===== src/rtl/sr_bist.sv =====
// sr_bist: self-test engine for the serial shift register.
// It first measures the latency with a single marker bit, then sends PRBS7 data
// and counts received-bit mismatches.
module sr_bist #(
   parameter int unsigned MAX_LAT  = 200,
   parameter int unsigned PRBS_LEN = 1024,
   parameter int unsigned ERR_W    = 16
) (
   input  logic             clk,
   input  logic             rst_n,
   input  logic             bit_strobe,
   input  logic             start,
   input  logic             sr_out_i,
   output logic             sr_in_o,
   output logic             busy,
   output logic             done,
   output logic             fail,
   output logic [7:0]       latency,
   output logic [ERR_W-1:0] err_count
);

   localparam int unsigned LAT_W = 8;
   localparam int unsigned CMP_W = $clog2(PRBS_LEN + 1);
   localparam logic [6:0]  SEED  = 7'h7F;

   typedef enum logic [2:0] {
      S_IDLE, S_FLUSH, S_MARK, S_WAIT, S_PRBS, S_DONE
   } state_t;

   state_t           state, state_nxt;
   logic [LAT_W-1:0] cnt, cnt_nxt;
   logic [LAT_W-1:0] cnt_inc_c;
   logic [LAT_W-1:0] skip, skip_nxt;
   logic [CMP_W-1:0] cmp, cmp_nxt;
   logic [6:0]       tx_lfsr, tx_nxt;
   logic [6:0]       rx_lfsr, rx_nxt;
   logic             tx_bit_c, rx_bit_c;
   logic             sr_in_nxt, busy_nxt, done_nxt, fail_nxt;
   logic [7:0]       latency_nxt;
   logic [ERR_W-1:0] err_nxt;

   // PRBS7 (x^7 + x^6 + 1): the feedback bit is also the emitted bit
   assign tx_bit_c  = tx_lfsr[6] ^ tx_lfsr[5];
   assign rx_bit_c  = rx_lfsr[6] ^ rx_lfsr[5];
   assign cnt_inc_c = cnt + LAT_W'(1);

   // State, counters, LFSRs and registered outputs
   always_ff @(posedge clk or negedge rst_n) begin
      if (!rst_n) begin
         state     <= S_IDLE;
         cnt       <= '0;
         skip      <= '0;
         cmp       <= '0;
         tx_lfsr   <= '0;
         rx_lfsr   <= '0;
         sr_in_o   <= 1'b0;
         busy      <= 1'b0;
         done      <= 1'b0;
         fail      <= 1'b0;
         latency   <= '0;
         err_count <= '0;
      end else begin
         state     <= state_nxt;
         cnt       <= cnt_nxt;
         skip      <= skip_nxt;
         cmp       <= cmp_nxt;
         tx_lfsr   <= tx_nxt;
         rx_lfsr   <= rx_nxt;
         sr_in_o   <= sr_in_nxt;
         busy      <= busy_nxt;
         done      <= done_nxt;
         fail      <= fail_nxt;
         latency   <= latency_nxt;
         err_count <= err_nxt;
      end
   end

   // Next-state and next-output logic; all launch/sample work is strobe-qualified
   always_comb begin
      state_nxt   = state;
      cnt_nxt     = cnt;
      skip_nxt    = skip;
      cmp_nxt     = cmp;
      tx_nxt      = tx_lfsr;
      rx_nxt      = rx_lfsr;
      sr_in_nxt   = sr_in_o;
      busy_nxt    = busy;
      done_nxt    = done;
      fail_nxt    = fail;
      latency_nxt = latency;
      err_nxt     = err_count;

      case (state)
         S_IDLE, S_DONE: begin
            sr_in_nxt = 1'b0;
            if (start) begin
               latency_nxt = '0;
               err_nxt     = '0;
               done_nxt    = 1'b0;
               fail_nxt    = 1'b0;
               busy_nxt    = 1'b1;
               cnt_nxt     = '0;
               tx_nxt      = SEED;
               rx_nxt      = SEED;
               state_nxt   = S_FLUSH;
            end
         end

         S_FLUSH: begin
            sr_in_nxt = 1'b0;
            if (bit_strobe) begin
               if (cnt == LAT_W'(MAX_LAT - 1)) begin
                  cnt_nxt   = '0;
                  state_nxt = S_MARK;
               end else begin
                  cnt_nxt = cnt_inc_c;
               end
            end
         end

         S_MARK: begin
            if (bit_strobe) begin
               sr_in_nxt = 1'b1;
               cnt_nxt   = '0;
               state_nxt = S_WAIT;
            end
         end

         S_WAIT: begin
            if (bit_strobe) begin
               if (sr_out_i) begin
                  // Marker seen: this strobe also launches the first PRBS bit
                  latency_nxt = cnt_inc_c;
                  skip_nxt    = cnt;
                  cmp_nxt     = '0;
                  sr_in_nxt   = tx_bit_c;
                  tx_nxt      = {tx_lfsr[5:0], tx_bit_c};
                  state_nxt   = S_PRBS;
               end else if (cnt_inc_c == LAT_W'(MAX_LAT)) begin
                  latency_nxt = LAT_W'(MAX_LAT);
                  fail_nxt    = 1'b1;
                  busy_nxt    = 1'b0;
                  done_nxt    = 1'b1;
                  sr_in_nxt   = 1'b0;
                  state_nxt   = S_DONE;
               end else begin
                  sr_in_nxt = 1'b0;
                  cnt_nxt   = cnt_inc_c;
               end
            end
         end

         S_PRBS: begin
            if (bit_strobe) begin
               sr_in_nxt = tx_bit_c;
               tx_nxt    = {tx_lfsr[5:0], tx_bit_c};
               if (skip != '0) begin
                  // First PRBS bit has not reached the output yet
                  skip_nxt = skip - LAT_W'(1);
               end else begin
                  rx_nxt = {rx_lfsr[5:0], rx_bit_c};
                  if ((sr_out_i != rx_bit_c) && (err_count != '1)) begin
                     err_nxt = err_count + ERR_W'(1);
                  end
                  if (cmp == CMP_W'(PRBS_LEN - 1)) begin
                     busy_nxt  = 1'b0;
                     done_nxt  = 1'b1;
                     fail_nxt  = 1'b0;
                     sr_in_nxt = 1'b0;
                     state_nxt = S_DONE;
                  end else begin
                     cmp_nxt = cmp + CMP_W'(1);
                  end
               end
            end
         end

         default: state_nxt = S_IDLE;
      endcase
   end

endmodule


===== config.mk =====
export PLATFORM = ihp-sg13g2
export DESIGN_NAME = sr_bist
export DESIGN_NICKNAME = d
export VERILOG_FILES = /design/src/rtl/sr_bist.sv
export SDC_FILE = /design/constraint.sdc
export NUM_CORES = 1
export LEC_CHECK = 0
export ABC_AREA = 1
export BUFFER_PORTS_ARGS = -buffer_cell sg13g2_buf_2
export CAP_MARGIN = 20
export CELL_PAD_IN_SITES_DETAIL_PLACEMENT = 0
export CELL_PAD_IN_SITES_GLOBAL_PLACEMENT = 2
export CORE_ASPECT_RATIO = 1.75
export CORE_UTILIZATION = 42
export DETAILED_ROUTE_END_ITERATION = 6
export PLACE_DENSITY_LB_ADDON = 0.1
export SYNTH_ARGS = -nofsm -noshare
export SYNTH_HDL_FRONTEND = slang
export SYNTH_SLANG_ARGS = --single-unit
export TNS_END_PERCENT = 50

===== constraint.sdc =====
create_clock -name clk -period 3.9 [get_ports clk]
set_input_delay 0.195 -clock clk [delete_from_list [all_inputs] [get_ports clk]]
set_output_delay 0.195 -clock clk [all_outputs]
set_load 0.05 [all_outputs]

== Word-level counts from Yosys, hierarchy flattened ==
Index checks and enable logic that the tools add are counted.

* Add/subtract/negate cells: 4
* Multiply operators: 0
* Div/mod/pow operators: 0
* Magnitude comparators: 0
* Equality and inequality tests: 26
* Shift-type cells: 0
* Multiplexer cells: 71
* Bitwise gates (word level): 2
* Reduce and logical (&&, ||, !) cells: 21

{| class="wikitable"
|+ Operator list
! kind !! count
|-
| $mux 8 || 14
|-
| $mux 16 || 4
|-
| $mux 11 || 5
|-
| $mux 7 || 6
|-
| $pmux 16 s2 || 1
|-
| $pmux 8 s2 || 2
|-
| $pmux 8 s4 || 1
|-
| $mux 3 || 10
|-
| $ne 2x2->1 const B || 15
|-
| $pmux 11 s2 || 1
|-
| $pmux 7 s3 || 1
|-
| $mux 1 || 20
|-
| $add 16x1->16 const B || 1
|-
| $eq 8x8->1 const B || 2
|-
| $ne 16x16->1 const B || 1
|-
| $pmux 3 s5 || 1
|-
| $reduce_and 5->1 || 3
|-
| $pmux 7 s2 || 1
|-
| $reduce_and 4->1 || 3
|-
| $add 11x1->11 const B || 1
|-
| $eq 11x10->1 const B || 1
|-
| $pmux 1 s3 || 3
|-
| $reduce_and 9->1 || 1
|-
| $add 8x1->8 const B || 1
|-
| 19 further kinds || 25
|}

* Register bits after elaboration: 72
* Latch bits: 0
* RAM bits: 0
* Memory bits (read-only): 0
* Input bits: 5
* Output and inout bits: 28
* Word-level logic and storage cells: 136
* Memories kept: 0

== Longest topological paths before layout ==
Gate-level depths: netlist of run 1.

* Depth after elaboration: 7
* Depth in mapped cells: 15
* Depth with buffers taken out: 15

== Least setup slack after synthesis of run 1 ==
OpenSTA, ideal clock, no wires.

* Kind: reg-to-reg
* From: reg err_count[0]
* To: reg err_count[0]
* Setup time: 118 ps
* Arrival: 1738 ps
* Data required time: 3782 ps
* Slack: 2044 ps
* Stages on the path, launching flop included: 14
* Buffers on the path: 1
* Period minus slack after synthesis: 1856 ps
* Cell sequence: dfrbpq_1 nand2_2 nor3_2 nand4_1 nor3_2 nand4_1 nor3_2 nand3_1 nand2_1 nand2_2 nand2_2 buf_8 nand2_2 nand2_1

* Word-level cells in the longest chain between the ends: 5
* Elaborated cells on any way between the ends: 9
* Classes of those cells: add/sub (1); eq/ne (2); mux (4); reduce/logical (2)

{| class="wikitable"
|+ RTL lines
! item !! RTL line !! text
|-
| start, declared || 19 || <nowiki>output logic [ERR_W-1:0] err_count</nowiki>
|-
| start signal, assigned || 74 || <nowiki>err_count <= err_nxt;</nowiki>
|-
| $add 16x1->16 || 163 || <nowiki>err_nxt = err_count + ERR_W'(1);</nowiki>
|-
| $mux 16 || 162 || <nowiki>if ((sr_out_i != rx_bit_c) && (err_count != '1)) begin</nowiki>
|-
| $mux 16 || 157 || <nowiki>if (skip != '0) begin</nowiki>
|-
| $mux 16 || 154 || <nowiki>if (bit_strobe) begin</nowiki>
|-
| $pmux 16 s2 || 93 || <nowiki>case (state)</nowiki>
|}

Parallel ways exist; a longest one is shown, timed or not. The select of a mux whose other input is x is not followed.
A chain may end at the register's enable or synchronous reset.

== Worst setup path after layout of run 1 ==
* From: reg skip[0]
* To: reg err_count[5]

* Word-level cells in the longest chain between the ends: 3

{| class="wikitable"
|+ RTL lines
! item !! RTL line !! text
|-
| start, declared || 33 || <nowiki>logic [LAT_W-1:0] skip, skip_nxt;</nowiki>
|-
| start signal, assigned || 65 || <nowiki>skip <= skip_nxt;</nowiki>
|-
| $reduce_bool 8->1 || 157 ||
|-
| $ne 2x2->1 (no line) || -- ||
|-
| $reduce_and 5->1 (no line) || -- ||
|}

No other way between the ends.

==> impl_metrics.py, run 1 <==
metrics = {
    "global_route": {
        "grt_pass1_vias": 3228,
        "grt-ovfl-total": 0,
        "antenna_found_initial": 0,
        "grt_max_degree": 17,
        "grt_pass1_wl_microns": 20400,
        "grt_usage_pct": 6.98,
    },
    "timing": {
        "setup_viol": 0,
        "tns_ns": 0,
        "relSlewSlack_pct": 80.6,
        "finalCriticalPeriod_ns": 2.27,
        "finalHoldViolCount": 0,
        "drv_slew": 0,
        "fanout_violations": 1,
        "whs_ns": 0.0946,
        "post-route-period-util_pct": 58.2,
        "tightest_slew_ns": 0.485,
        "max_freq_mhz": 441,
        "fin_worst_skew_ns": 0.00848,
        "grt_setup_unrepaired": "false",
    },
    "clocking": {
        "clock_sinks": 72,
        "root_buffer": "buf_8",
        "cts_resized": 0,
        "cts_setup_buffers": 0,
        "clkTransAtPathRegs_ns": 0.03,
        "cts.path.max_buffers": 2,
        "cts.hold.buffers_added": 0,
        "cts_tree": "built",
        "cts_made_buffers": 17,
        "htreeDepth": 4,
        "clk_latency_ns": 0.30,
    },
    "final_layout": {
        "fin_nets": 542,
        "synthToLayoutAreaGrowth_pct": 17.3,
        "drive_gt1_share_pct": 12.3,
        "diodes": 0,
        "design_area_sq_um": 8050,
    },
    "placed_design": {
        "postPlaceCellArea_sq_um": 7260,
        "port_buffers": 32,
        "gp_congestion": 0.477,
        "dp_hpwl_microns": 9890,
    },
    "logic_synthesis": {
        "post_synth_xor_area_fraction_pct": 2.33,
        "yosysSeqAreaShare_pct": 51.4,
        "netlist_area_sq_um": 6860,
        "synth_seq_cells": 72,
        "synth_comb_area_leader": "simple AND/OR/NAND/NOR gates",
        "yosysTopAreaCell": "dfrbpq_1",
        "syn_inst": 469,
        "yosysWarnings": 1,
        "syn_nets": 474,
        "synthMuxAreaShare_pct": 1.32,
        "synthSimpleGateAreaFrac_pct": 24.8,
        "yosys.cell_types.count": 24,
        "synth_top_area_share_pct": 51.4,
        "ys_dominant_reg_cell": "dfrbpq_1",
        "synth_compound_area_share_pct": 12.5,
        "yosysMostFrequentCell": "inv_1",
        "synthTopCellsByCount": "inv_1 (75), dfrbpq_1 (72), nand2_1 (63)",
        "yosys-top-cells-area": "dfrbpq_1 (51%), nand2_1 (6.7%), o21ai_1 (6.3%), inv_1 (5.9%), nor2_1 (5.1%)",
        "avgSynthCellArea_sq_um": 14.6,
    },
    "route": {
        "drt_iter0_markers": 143,
        "vias": 3220,
        "drc": 0,
        "metal3_length_microns": 4850,
        "wl_metal2_microns": 7520,
        "wl_per_cell_microns": 23.7,
        "postRouteAntennaNets": 0,
        "via_per_inst": 5.93,
        "finalWirelength_microns": 12800,
        "route.metal4.wl_microns": 469,
        "first_pass_iters": 4,
    },
    "floorplanning": {
        "die_w_microns": 132,
        "die_h_microns": 204,
        "taps": 0,
        "core_sq_um": 16000,
        "floorplan.initialDensity_pct": 43.0,
        "rows": 44,
        "pin_count": 33,
        "dieArea_sq_um": 26900,
    },
    "critical_path": {
        "timing.rr.end": "err_count[5]",
        "crit_path_start": "skip[0]",
        "cp_num_cells": 14,
        "critPathCapture": "err_count[5]",
        "endpoint_kind": "flip-flop",
        "slowest_stage": "dfrbpq_1",
        "worstSetupPathType": "reg2reg",
        "crit_family": "simple AND/OR/NAND/NOR gates",
        "rrSetupSlack_ns": 1.63,
        "cp_common_cell": "buf_1",
        "critPathLaunchType": "flip-flop",
        "max_stage_delay_ns": 0.21,
        "r2r-start": "skip[0]",
        "r2r_cells": 14,
        "crit_path_cell_trace": "nor3_1 > inv_1 > nor3_1 > nand2b_1 > nor2_1 > nand2_1 > a21oi_1 > and2_1 > buf_1 > buf_1 > buf_1 > buf_1 > nand3_1 > nand2_1",
        "cp.arrival_ns": 2.45,
        "crit_buf_inv": 5,
        "worstPathRequired_ns": 4.08,
        "cp_max_fo": 8,
    },
    "run": {
        "cap_violations": 0,
    },
    "run_status": {
        "outcome": "finished, violations left",
        "failed_checks": "fanout limit",
    },
    "hold_path": {
        "holdCritPathClass": "in2async",
    },
    "power_and_ir_drop": {
        "leakage_nw": 532,
        "power_density_nw_per_um2": 357,
        "vdd.ir_drop.worst_mv": 3.09,
    },
}
## cells in the final DEF (no fill, tap or decap), drive strengths merged
| cell | instances |
|---|---|
| dfrbpq | 72 |
| inv | 83 |
| xor2 | 2 |
| nor2 | 49 |
| nand2 | 76 |
| a21o | 4 |
| a21oi | 28 |
| nand3b | 2 |
| nand4 | 4 |
| o21ai | 48 |
| nand3 | 35 |
| a22oi | 11 |
| nand2b | 5 |
| nor3 | 26 |
| mux2 | 5 |
| nor4 | 1 |
| and2 | 4 |
| xnor2 | 9 |
| buf | 79 |
## cell type report
| type | count | area [sq um] |
|---|---|---|
| repair buffers | 62 | 508 |
| clock inverters | 8 | 43.5 |
| multi-input cells | 309 | 2810 |
| inverters | 75 | 408 |
| fillers | 953 | 7920 |
| clock buffers | 17 | 749 |
| flip-flops and latches | 72 | 3530 |
## kinds of logic after synthesis
kind of cell | Yosys count
buffers and inverters | 88
AO/OA/AOI/OAI | 91
XOR/XNOR | 11
flip-flops | 72
multiplexers | 5
AND/OR/NAND/NOR | 202
## power breakdown
group | internal [mW] | switching, mW
clock network | 0.619 | 0.258
logic | 0.211 | 0.491
registers | 1.22 | 0.0693
## worst min-delay path by stage
stage | cells after the start | from | to | slack [ns]
4_1_cts | 1 | rst_n | tx_lfsr[4] | 0.08
2_1_floorplan | 2 | cmp[10] | cmp[10] | 0.25
3_3_place_gp | 2 | cmp[10] | cmp[10] | 0.26
3_5_place_dp | 2 | cmp[10] | cmp[10] | 0.27
6_report | 1 | rst_n | tx_lfsr[4] | 0.09
5_1_grt | 1 | rst_n | tx_lfsr[4] | 0.08
## metrics by stage
stage	utilization (%)	std cells	setup slack (ns)	total power, mW
6_report	50.4	543	1.63	2.87
5_1_grt	50.4	543	1.34	3.02
4_1_cts	50.4	543	1.63	2.90
3_3_place_gp	45.4	518	1.68	2.00
3_5_place_dp	45.4	518	1.64	2.00
2_1_floorplan	-	469	2.04	1.81
## worst register-to-register path, stage by stage, from the launching register on
cell and delay (ns):
dfrbpq_1 0.21, nor3_1 0.20, inv_1 0.08, nor3_1 0.18, nand2b_1 0.12, nor2_1 0.09
nand2_1 0.13, a21oi_1 0.14, and2_1 0.15, buf_1 0.17, buf_1 0.20, buf_1 0.17
buf_1 0.16, nand3_1 0.11, nand2_1 0.05
## sequential cells by signal, indices dropped and copies added, names as in the netlist
| signal | flops |
|---|---|
| cnt | 8 |
| fail | 1 |
| tx_lfsr | 7 |
| err_count | 16 |
| state | 3 |
| cmp | 11 |
| rx_lfsr | 7 |
| latency | 8 |
| busy | 1 |
| skip | 8 |
| sr_in_o | 1 |
| done | 1 |
## routing by layer
| layer | global-route usage [%] | vias to the layer above | part of all wire, % |
|---|---|---|---|
| Metal2 | 19.9 | 1424 | 59 |
| Metal1 | - | 1728 | - |
| Metal5 | 0 | - | 0.031 |
| Metal3 | 9.29 | 64 | 38 |
| Metal4 | 0.105 | 4 | 3.7 |
No activity file was read; power rests on OpenSTA's default activity.
==> inputs of run 2 (changes only) <==
--- a/config.mk
+++ b/config.mk
@@ -11,7 +11,7 @@
 export CELL_PAD_IN_SITES_DETAIL_PLACEMENT = 0
 export CELL_PAD_IN_SITES_GLOBAL_PLACEMENT = 2
 export CORE_ASPECT_RATIO = 1.75
-export CORE_UTILIZATION = 42
+export CORE_UTILIZATION = 39
 export DETAILED_ROUTE_END_ITERATION = 6
 export PLACE_DENSITY_LB_ADDON = 0.1
 export SYNTH_ARGS = -nofsm -noshare
==> constraint.sdc (replaced) <==
create_clock -name clk -period 2.13 [get_ports clk]
set_input_delay 0.1065 -clock clk [delete_from_list [all_inputs] [get_ports clk]]
set_output_delay 0.1065 -clock clk [all_outputs]
set_load 0.05 [all_outputs]
==> run 2 against run 1 <==
  * The flow still finishes with violations (fanout limit)
  * Die area increased by 6.0%
  * Cell area increased by 1.3%
  * Sequential power increased by 83%
  * Flip-flop and latch count unchanged
  * Cell count increased by 1.8%
  * Core utilization decreased by 3.4 points
  * Worst hold slack got worse by 0.041 ns
  * Critical path depth decreased by 1
  * Highest routed layer is now Metal4
==> impl_metrics.py, run 2 (synthesized netlist as in run 1, its figures left out) <==
metrics = {
    "hold_path": {
        "holdCritPathClass": "in2async",
    },
    "critical_path": {
        "cp_max_fo": 7,
        "cp.arrival_ns": 2.07,
        "worstSetupPathType": "reg2reg",
        "slowest_stage": "dfrbpq_1",
        "crit_path_cell_trace": "nand2_2 > nor3_2 > nand4_1 > nor3_2 > nand4_1 > nor3_2 > nand3_1 > nand2_1 > nand2_2 > nand2_2 > buf_2 > nand2_1 > nand2_1",
        "worstPathRequired_ns": 2.31,
        "max_stage_delay_ns": 0.24,
        "endpoint_kind": "flip-flop",
        "critPathLaunchType": "flip-flop",
    },
    "timing": {
        "drv_slew": 0,
        "tightest_slew_ns": 0.348,
        "setup_viol": 0,
        "relSlewSlack_pct": 86.1,
        "finalCriticalPeriod_ns": 1.90,
        "finalHoldViolCount": 0,
        "tns_ns": 0,
        "post-route-period-util_pct": 89.0,
        "fanout_violations": 1,
        "grt_setup_unrepaired": "false",
        "max_freq_mhz": 527,
        "fin_worst_skew_ns": 0.00970,
    },
    "final_layout": {
        "layout_commonest_cell": "inv_1",
        "largest-register": "err_count",
        "fin_nets": 552,
        "regArea_sq_um": 3530,
        "synthToLayoutAreaGrowth_pct": 18.8,
        "nFillCells": 1047,
        "drive_gt1_share_pct": 13.9,
        "largest_reg_flops": 16,
        "largestRegisters": "err_count: 16 flops, cmp: 11 flops",
        "multiInputGateArea_sq_um": 2810,
        "diodes": 0,
        "mostFrequentLayoutCells": "inv_1 (83), dfrbpq_1 (72), nand2_1 (63)",
    },
    "power_and_ir_drop": {
        "leakage_nw": 617,
        "power_density_nw_per_um2": 649,
        "power_mw": 5.29,
        "vdd.ir_drop.worst_mv": 10.1,
    },
    "placed_design": {
        "dp_hpwl_microns": 9440,
        "port_buffers": 32,
        "gp_congestion": 0.465,
    },
    "route": {
        "postRouteAntennaNets": 0,
        "finalWirelength_microns": 12400,
        "via_per_inst": 5.86,
        "first_pass_iters": 4,
        "drc": 0,
        "vias": 3238,
        "wl_per_cell_microns": 22.4,
        "drt_iter0_markers": 162,
    },
    "floorplanning": {
        "taps": 0,
        "pin_count": 33,
        "dieArea_sq_um": 28500,
        "die_w_microns": 135,
        "rows": 46,
        "core_sq_um": 17400,
        "floorplan.initialDensity_pct": 39.5,
        "die_h_microns": 210,
    },
    "clocking": {
        "htreeDepth": 4,
        "root_buffer": "buf_8",
        "cts.path.max_buffers": 2,
        "clk_latency_ns": 0.30,
        "clkTransAtPathRegs_ns": 0.03,
        "clock_sinks": 72,
        "cts.hold.buffers_added": 0,
        "cts_tree": "built",
        "cts_made_buffers": 17,
    },
    "global_route": {
        "grt_max_degree": 17,
        "grt_usage_pct": 6.44,
        "grt-ovfl-total": 0,
        "antenna_found_initial": 0,
        "grt_pass1_wl_microns": 20500,
        "grt_pass1_vias": 3263,
    },
    "run_status": {
        "outcome": "finished, violations left",
        "failed_checks": "fanout limit",
    },
    "run": {
        "cap_violations": 0,
    },
}
run 2: cell count changes in the layout (fill, tap and decap cells not counted):
cell	before	now
buf_2	32	40
buf_1	30	31
buf_8	1	2
and2_1	4	3
and2_2	0	1
run 2: final timing paths:
kind | from | slack, ns | to | depth (start not counted)
worst min-delay path | rst_n | 0.05 | tx_lfsr[4] | 1
worst max-delay path | err_count[0] | 0.23 | err_count[15] | 13
max in group asynchronous | rst_n | 1.42 | rx_lfsr[3] | 4
min in group clk | sr_out_i | 0.13 | latency[7] | 3
worst max register to register | err_count[0] | 0.23 | err_count[15] | 13
worst min register to register | cmp[10] | 0.28 | cmp[10] | 2
run 2: timing repair:
action                                  in CTS  in global routing
endpoints found under the setup margin       0                 19
setup buffers                                0                  1
resized for setup                            0                  3
run 2: stage by stage:
| stage | instances | hold slack, ns | setup WS, ns | instance area (sq um) | util (%) |
|---|---|---|---|---|---|
| after floorplan | 469 | 0.204 | 0.274 | 6860 | - |
| after global placement | 527 | 0.264 | 0.160 | 7350 | 42.3 |
| after detailed placement | 527 | 0.272 | 0.121 | 7350 | 42.3 |
| after CTS | 552 | 0.0365 | 0.102 | 8140 | 46.9 |
| after global routing | 553 | 0.0299 | 0.0138 | 8150 | 47.0 |
| final | 553 | 0.0535 | 0.234 | 8150 | 47.0 |
run 2: cell type report:
cell class | count | area share (%)
flip-flops and latches | 72 | 43.3
inverters | 75 | 5.01
clock inverters | 8 | 0.534
clock buffers | 17 | 9.19
repair buffers | 72 | 7.50
multi-input cells | 309 | 34.5
run 2: per-layer routing:
metal / share of wire [%] / up-vias / routed length (microns) / global-route usage (%)
Metal1: - / 1745 / - / -
Metal3: 40 / 32 / 4960 / 9.16
Metal4: 1.2 / 0 / 153 / 0
Metal2: 59 / 1461 / 7260 / 17.3
Metal5: 0 / - / 0 / 0
run 2: power breakdown:
| group | internal (mW) | switching, mW |
|---|---|---|
| combinational | 0.437 | 0.890 |
| clock | 1.13 | 0.472 |
| sequential | 2.24 | 0.120 |
run 2: worst max-delay path, delay by kind of cell (launching register included):
family                 cells  cell delay, ns
and+or+nand+nor           12            1.40
buffers and inverters      1            0.15
DFF                        1            0.24
==> inputs of run 3 (changes only) <==
--- a/config.mk
+++ b/config.mk
@@ -7,10 +7,9 @@
 export LEC_CHECK = 0
 export ABC_AREA = 1
 export BUFFER_PORTS_ARGS = -buffer_cell sg13g2_buf_2
-export CAP_MARGIN = 20
 export CELL_PAD_IN_SITES_DETAIL_PLACEMENT = 0
 export CELL_PAD_IN_SITES_GLOBAL_PLACEMENT = 2
-export CORE_ASPECT_RATIO = 1.75
+export CORE_ASPECT_RATIO = 1.2
 export CORE_UTILIZATION = 39
 export DETAILED_ROUTE_END_ITERATION = 6
 export PLACE_DENSITY_LB_ADDON = 0.1
==> run 3 against run 2 <==
  * The flow still finishes with violations (fanout limit)
  * First-iteration DRC count is 2.5% higher
  * Cell count is 0.18% lower
  * Power is 0.38% lower
  * Count of clock-buffer cells in the layout stayed put
  * Flip-flop and latch count stayed put
  * Via count is 2.5% lower
  * Cell area is 0.13% lower
  * Critical endpoint is now rx_lfsr[0]
  * Largest cell class unchanged
  * Highest routed layer unchanged
==> impl_metrics.py, run 3 (synthesized netlist as in run 1, its figures left out) <==
metrics = {
    "clocking": {
        "clkTransAtPathRegs_ns": 0.03,
        "root_buffer": "buf_8",
        "clock_sinks": 72,
        "cts_made_buffers": 17,
        "htreeDepth": 4,
        "cts_tree": "built",
        "clk_latency_ns": 0.30,
        "cts.path.max_buffers": 2,
        "cts.hold.buffers_added": 0,
    },
    "timing": {
        "drv_slew": 0,
        "post-route-period-util_pct": 85.9,
        "setup_viol": 0,
        "finalCriticalPeriod_ns": 1.83,
        "relSlewSlack_pct": 83.4,
        "whs_ns": 0.0654,
        "fanout_violations": 1,
        "finalHoldViolCount": 0,
        "tns_ns": 0,
        "tightest_slew_ns": 0.417,
        "grt_setup_unrepaired": "false",
        "fin_worst_skew_ns": 0.00614,
        "max_freq_mhz": 546,
    },
    "final_layout": {
        "mostFrequentLayoutCells": "inv_1 (83), dfrbpq_1 (72), nand2_1 (63)",
        "fin_nets": 551,
        "largestRegisters": "err_count: 16 flops, cmp: 11 flops",
        "largest-register": "err_count",
        "layout_commonest_cell": "inv_1",
        "nFillCells": 1076,
        "diodes": 0,
        "synthToLayoutAreaGrowth_pct": 18.7,
        "largest_reg_flops": 16,
        "drive_gt1_share_pct": 13.0,
    },
    "route": {
        "drt_iter0_markers": 166,
        "finalWirelength_microns": 12000,
        "postRouteAntennaNets": 0,
        "first_pass_iters": 4,
        "via_per_inst": 5.72,
        "wl_per_cell_microns": 21.7,
        "metal3_length_microns": 5200,
        "wl_metal2_microns": 6670,
        "vias": 3157,
        "route.metal4.wl_microns": 86,
        "drc": 0,
    },
    "global_route": {
        "grt_max_degree": 17,
        "grt_pass1_vias": 3354,
        "grt_pass1_wl_microns": 20200,
        "grt-ovfl-total": 0,
        "grt_usage_pct": 6.25,
        "antenna_found_initial": 0,
    },
    "power_and_ir_drop": {
        "power.internal_mw": 3.81,
        "p_clk_share_pct": 30.4,
        "power_frac_comb_pct": 24.8,
        "switchingPower_mw": 1.46,
        "leakage_nw": 608,
        "power_density_nw_per_um2": 647,
        "vdd.ir_drop.worst_mv": 30.2,
        "swShare_pct": 27.7,
        "p_seq_share_pct": 44.7,
    },
    "critical_path": {
        "slowest_stage": "and2_1",
        "max_stage_delay_ns": 0.22,
        "rrSetupSlack_ns": 0.30,
        "crit_buf_inv": 3,
        "worstPathRequired_ns": 2.31,
        "cp.arrival_ns": 2.01,
        "endpoint_kind": "flip-flop",
        "crit_path_cell_trace": "nor3_1 > inv_1 > nor3_1 > nand2b_1 > nor2_1 > nand2_1 > a21oi_1 > and2_1 > buf_2 > buf_1 > nor2_1 > a21oi_1",
        "critPathLaunchType": "flip-flop",
        "cp_max_fo": 8,
        "crit_family": "simple AND/OR/NAND/NOR gates",
        "worstSetupPathType": "reg2reg",
    },
    "run_status": {
        "failed_checks": "fanout limit",
        "outcome": "finished, violations left",
    },
    "placed_design": {
        "gp_congestion": 0.471,
        "dp_hpwl_microns": 9030,
        "port_buffers": 32,
    },
    "floorplanning": {
        "die_h_microns": 180,
        "rows": 38,
        "taps": 0,
        "dieArea_sq_um": 28100,
        "pin_count": 33,
        "floorplan.initialDensity_pct": 39.7,
        "core_sq_um": 17300,
        "die_w_microns": 156,
    },
    "hold_path": {
        "holdCritPathClass": "in2async",
    },
    "run": {
        "cap_violations": 0,
    },
}
-- run 3: final timing paths --
path | from | to | depth (start not counted)
worst max-delay path | skip[0] | rx_lfsr[0] | 12
worst min-delay path | rst_n | cmp[7] | 1
worst max register to register | skip[0] | rx_lfsr[0] | 12
worst min register to register | cmp[10] | cmp[10] | 2
max in group asynchronous | rst_n | cnt[5] | 4
min in group clk | sr_out_i | latency[6] | 3
-- run 3: metal layers --
layer   up-vias  part of all wire (%)  GRT usage, %
Metal4        0                  0.72             0
Metal2     1389                    56          15.7
Metal3       19                    43          9.85
Metal5        -                     0             0
Metal1     1749                     -             -
-- run 3: power groups by stage --
stage                     Clock [mW]  Combinational (mW)  Sequential (mW)
after floorplan                    0               0.845             2.47
after global placement             0                1.32             2.37
after detailed placement           0                1.31             2.38
after CTS                       1.64                1.32             2.36
after global routing            1.70                1.49             2.38
final                           1.60                1.31             2.36
-- run 3: worst register-to-register path, delay by kind of cell (launching register included) --
kind                   cells  stage delay (ns)
buffers and inverters      3             0.38
and+or+nand+nor            7             0.92
AOI/OAI and AO/OA          2             0.19
DFF                        1             0.21
-- run 3: what timing repair did --
item                       in CTS  in global routing
gates resized for setup         0                  2
setup buffers                   0                  0
setup endpoints to repair       0                  5
-- run 3: cell type report --
cell class | count | area [sq um] | area share (%)
Sequential cell | 72 | 3530 | 43.3
Multi-Input combinational cell | 309 | 2810 | 34.5
Clock buffer | 17 | 749 | 9.20
Timing Repair Buffer | 71 | 602 | 7.40
Inverter | 75 | 408 | 5.01
Clock inverter | 8 | 43.5 | 0.535
-- run 3: through the flow --
step	power [mW]	utilization (%)	std cells	cell area [sq um]	setup WS [ns]
6_report	5.27	47.1	552	8140	0.300
5_1_grt	5.57	47.1	552	8140	0.00761
4_1_cts	5.32	47.0	552	8140	0.166
3_5_place_dp	3.69	42.5	527	7350	0.200
3_3_place_gp	3.68	42.5	527	7350	0.245
2_1_floorplan	3.31	-	469	6860	0.274
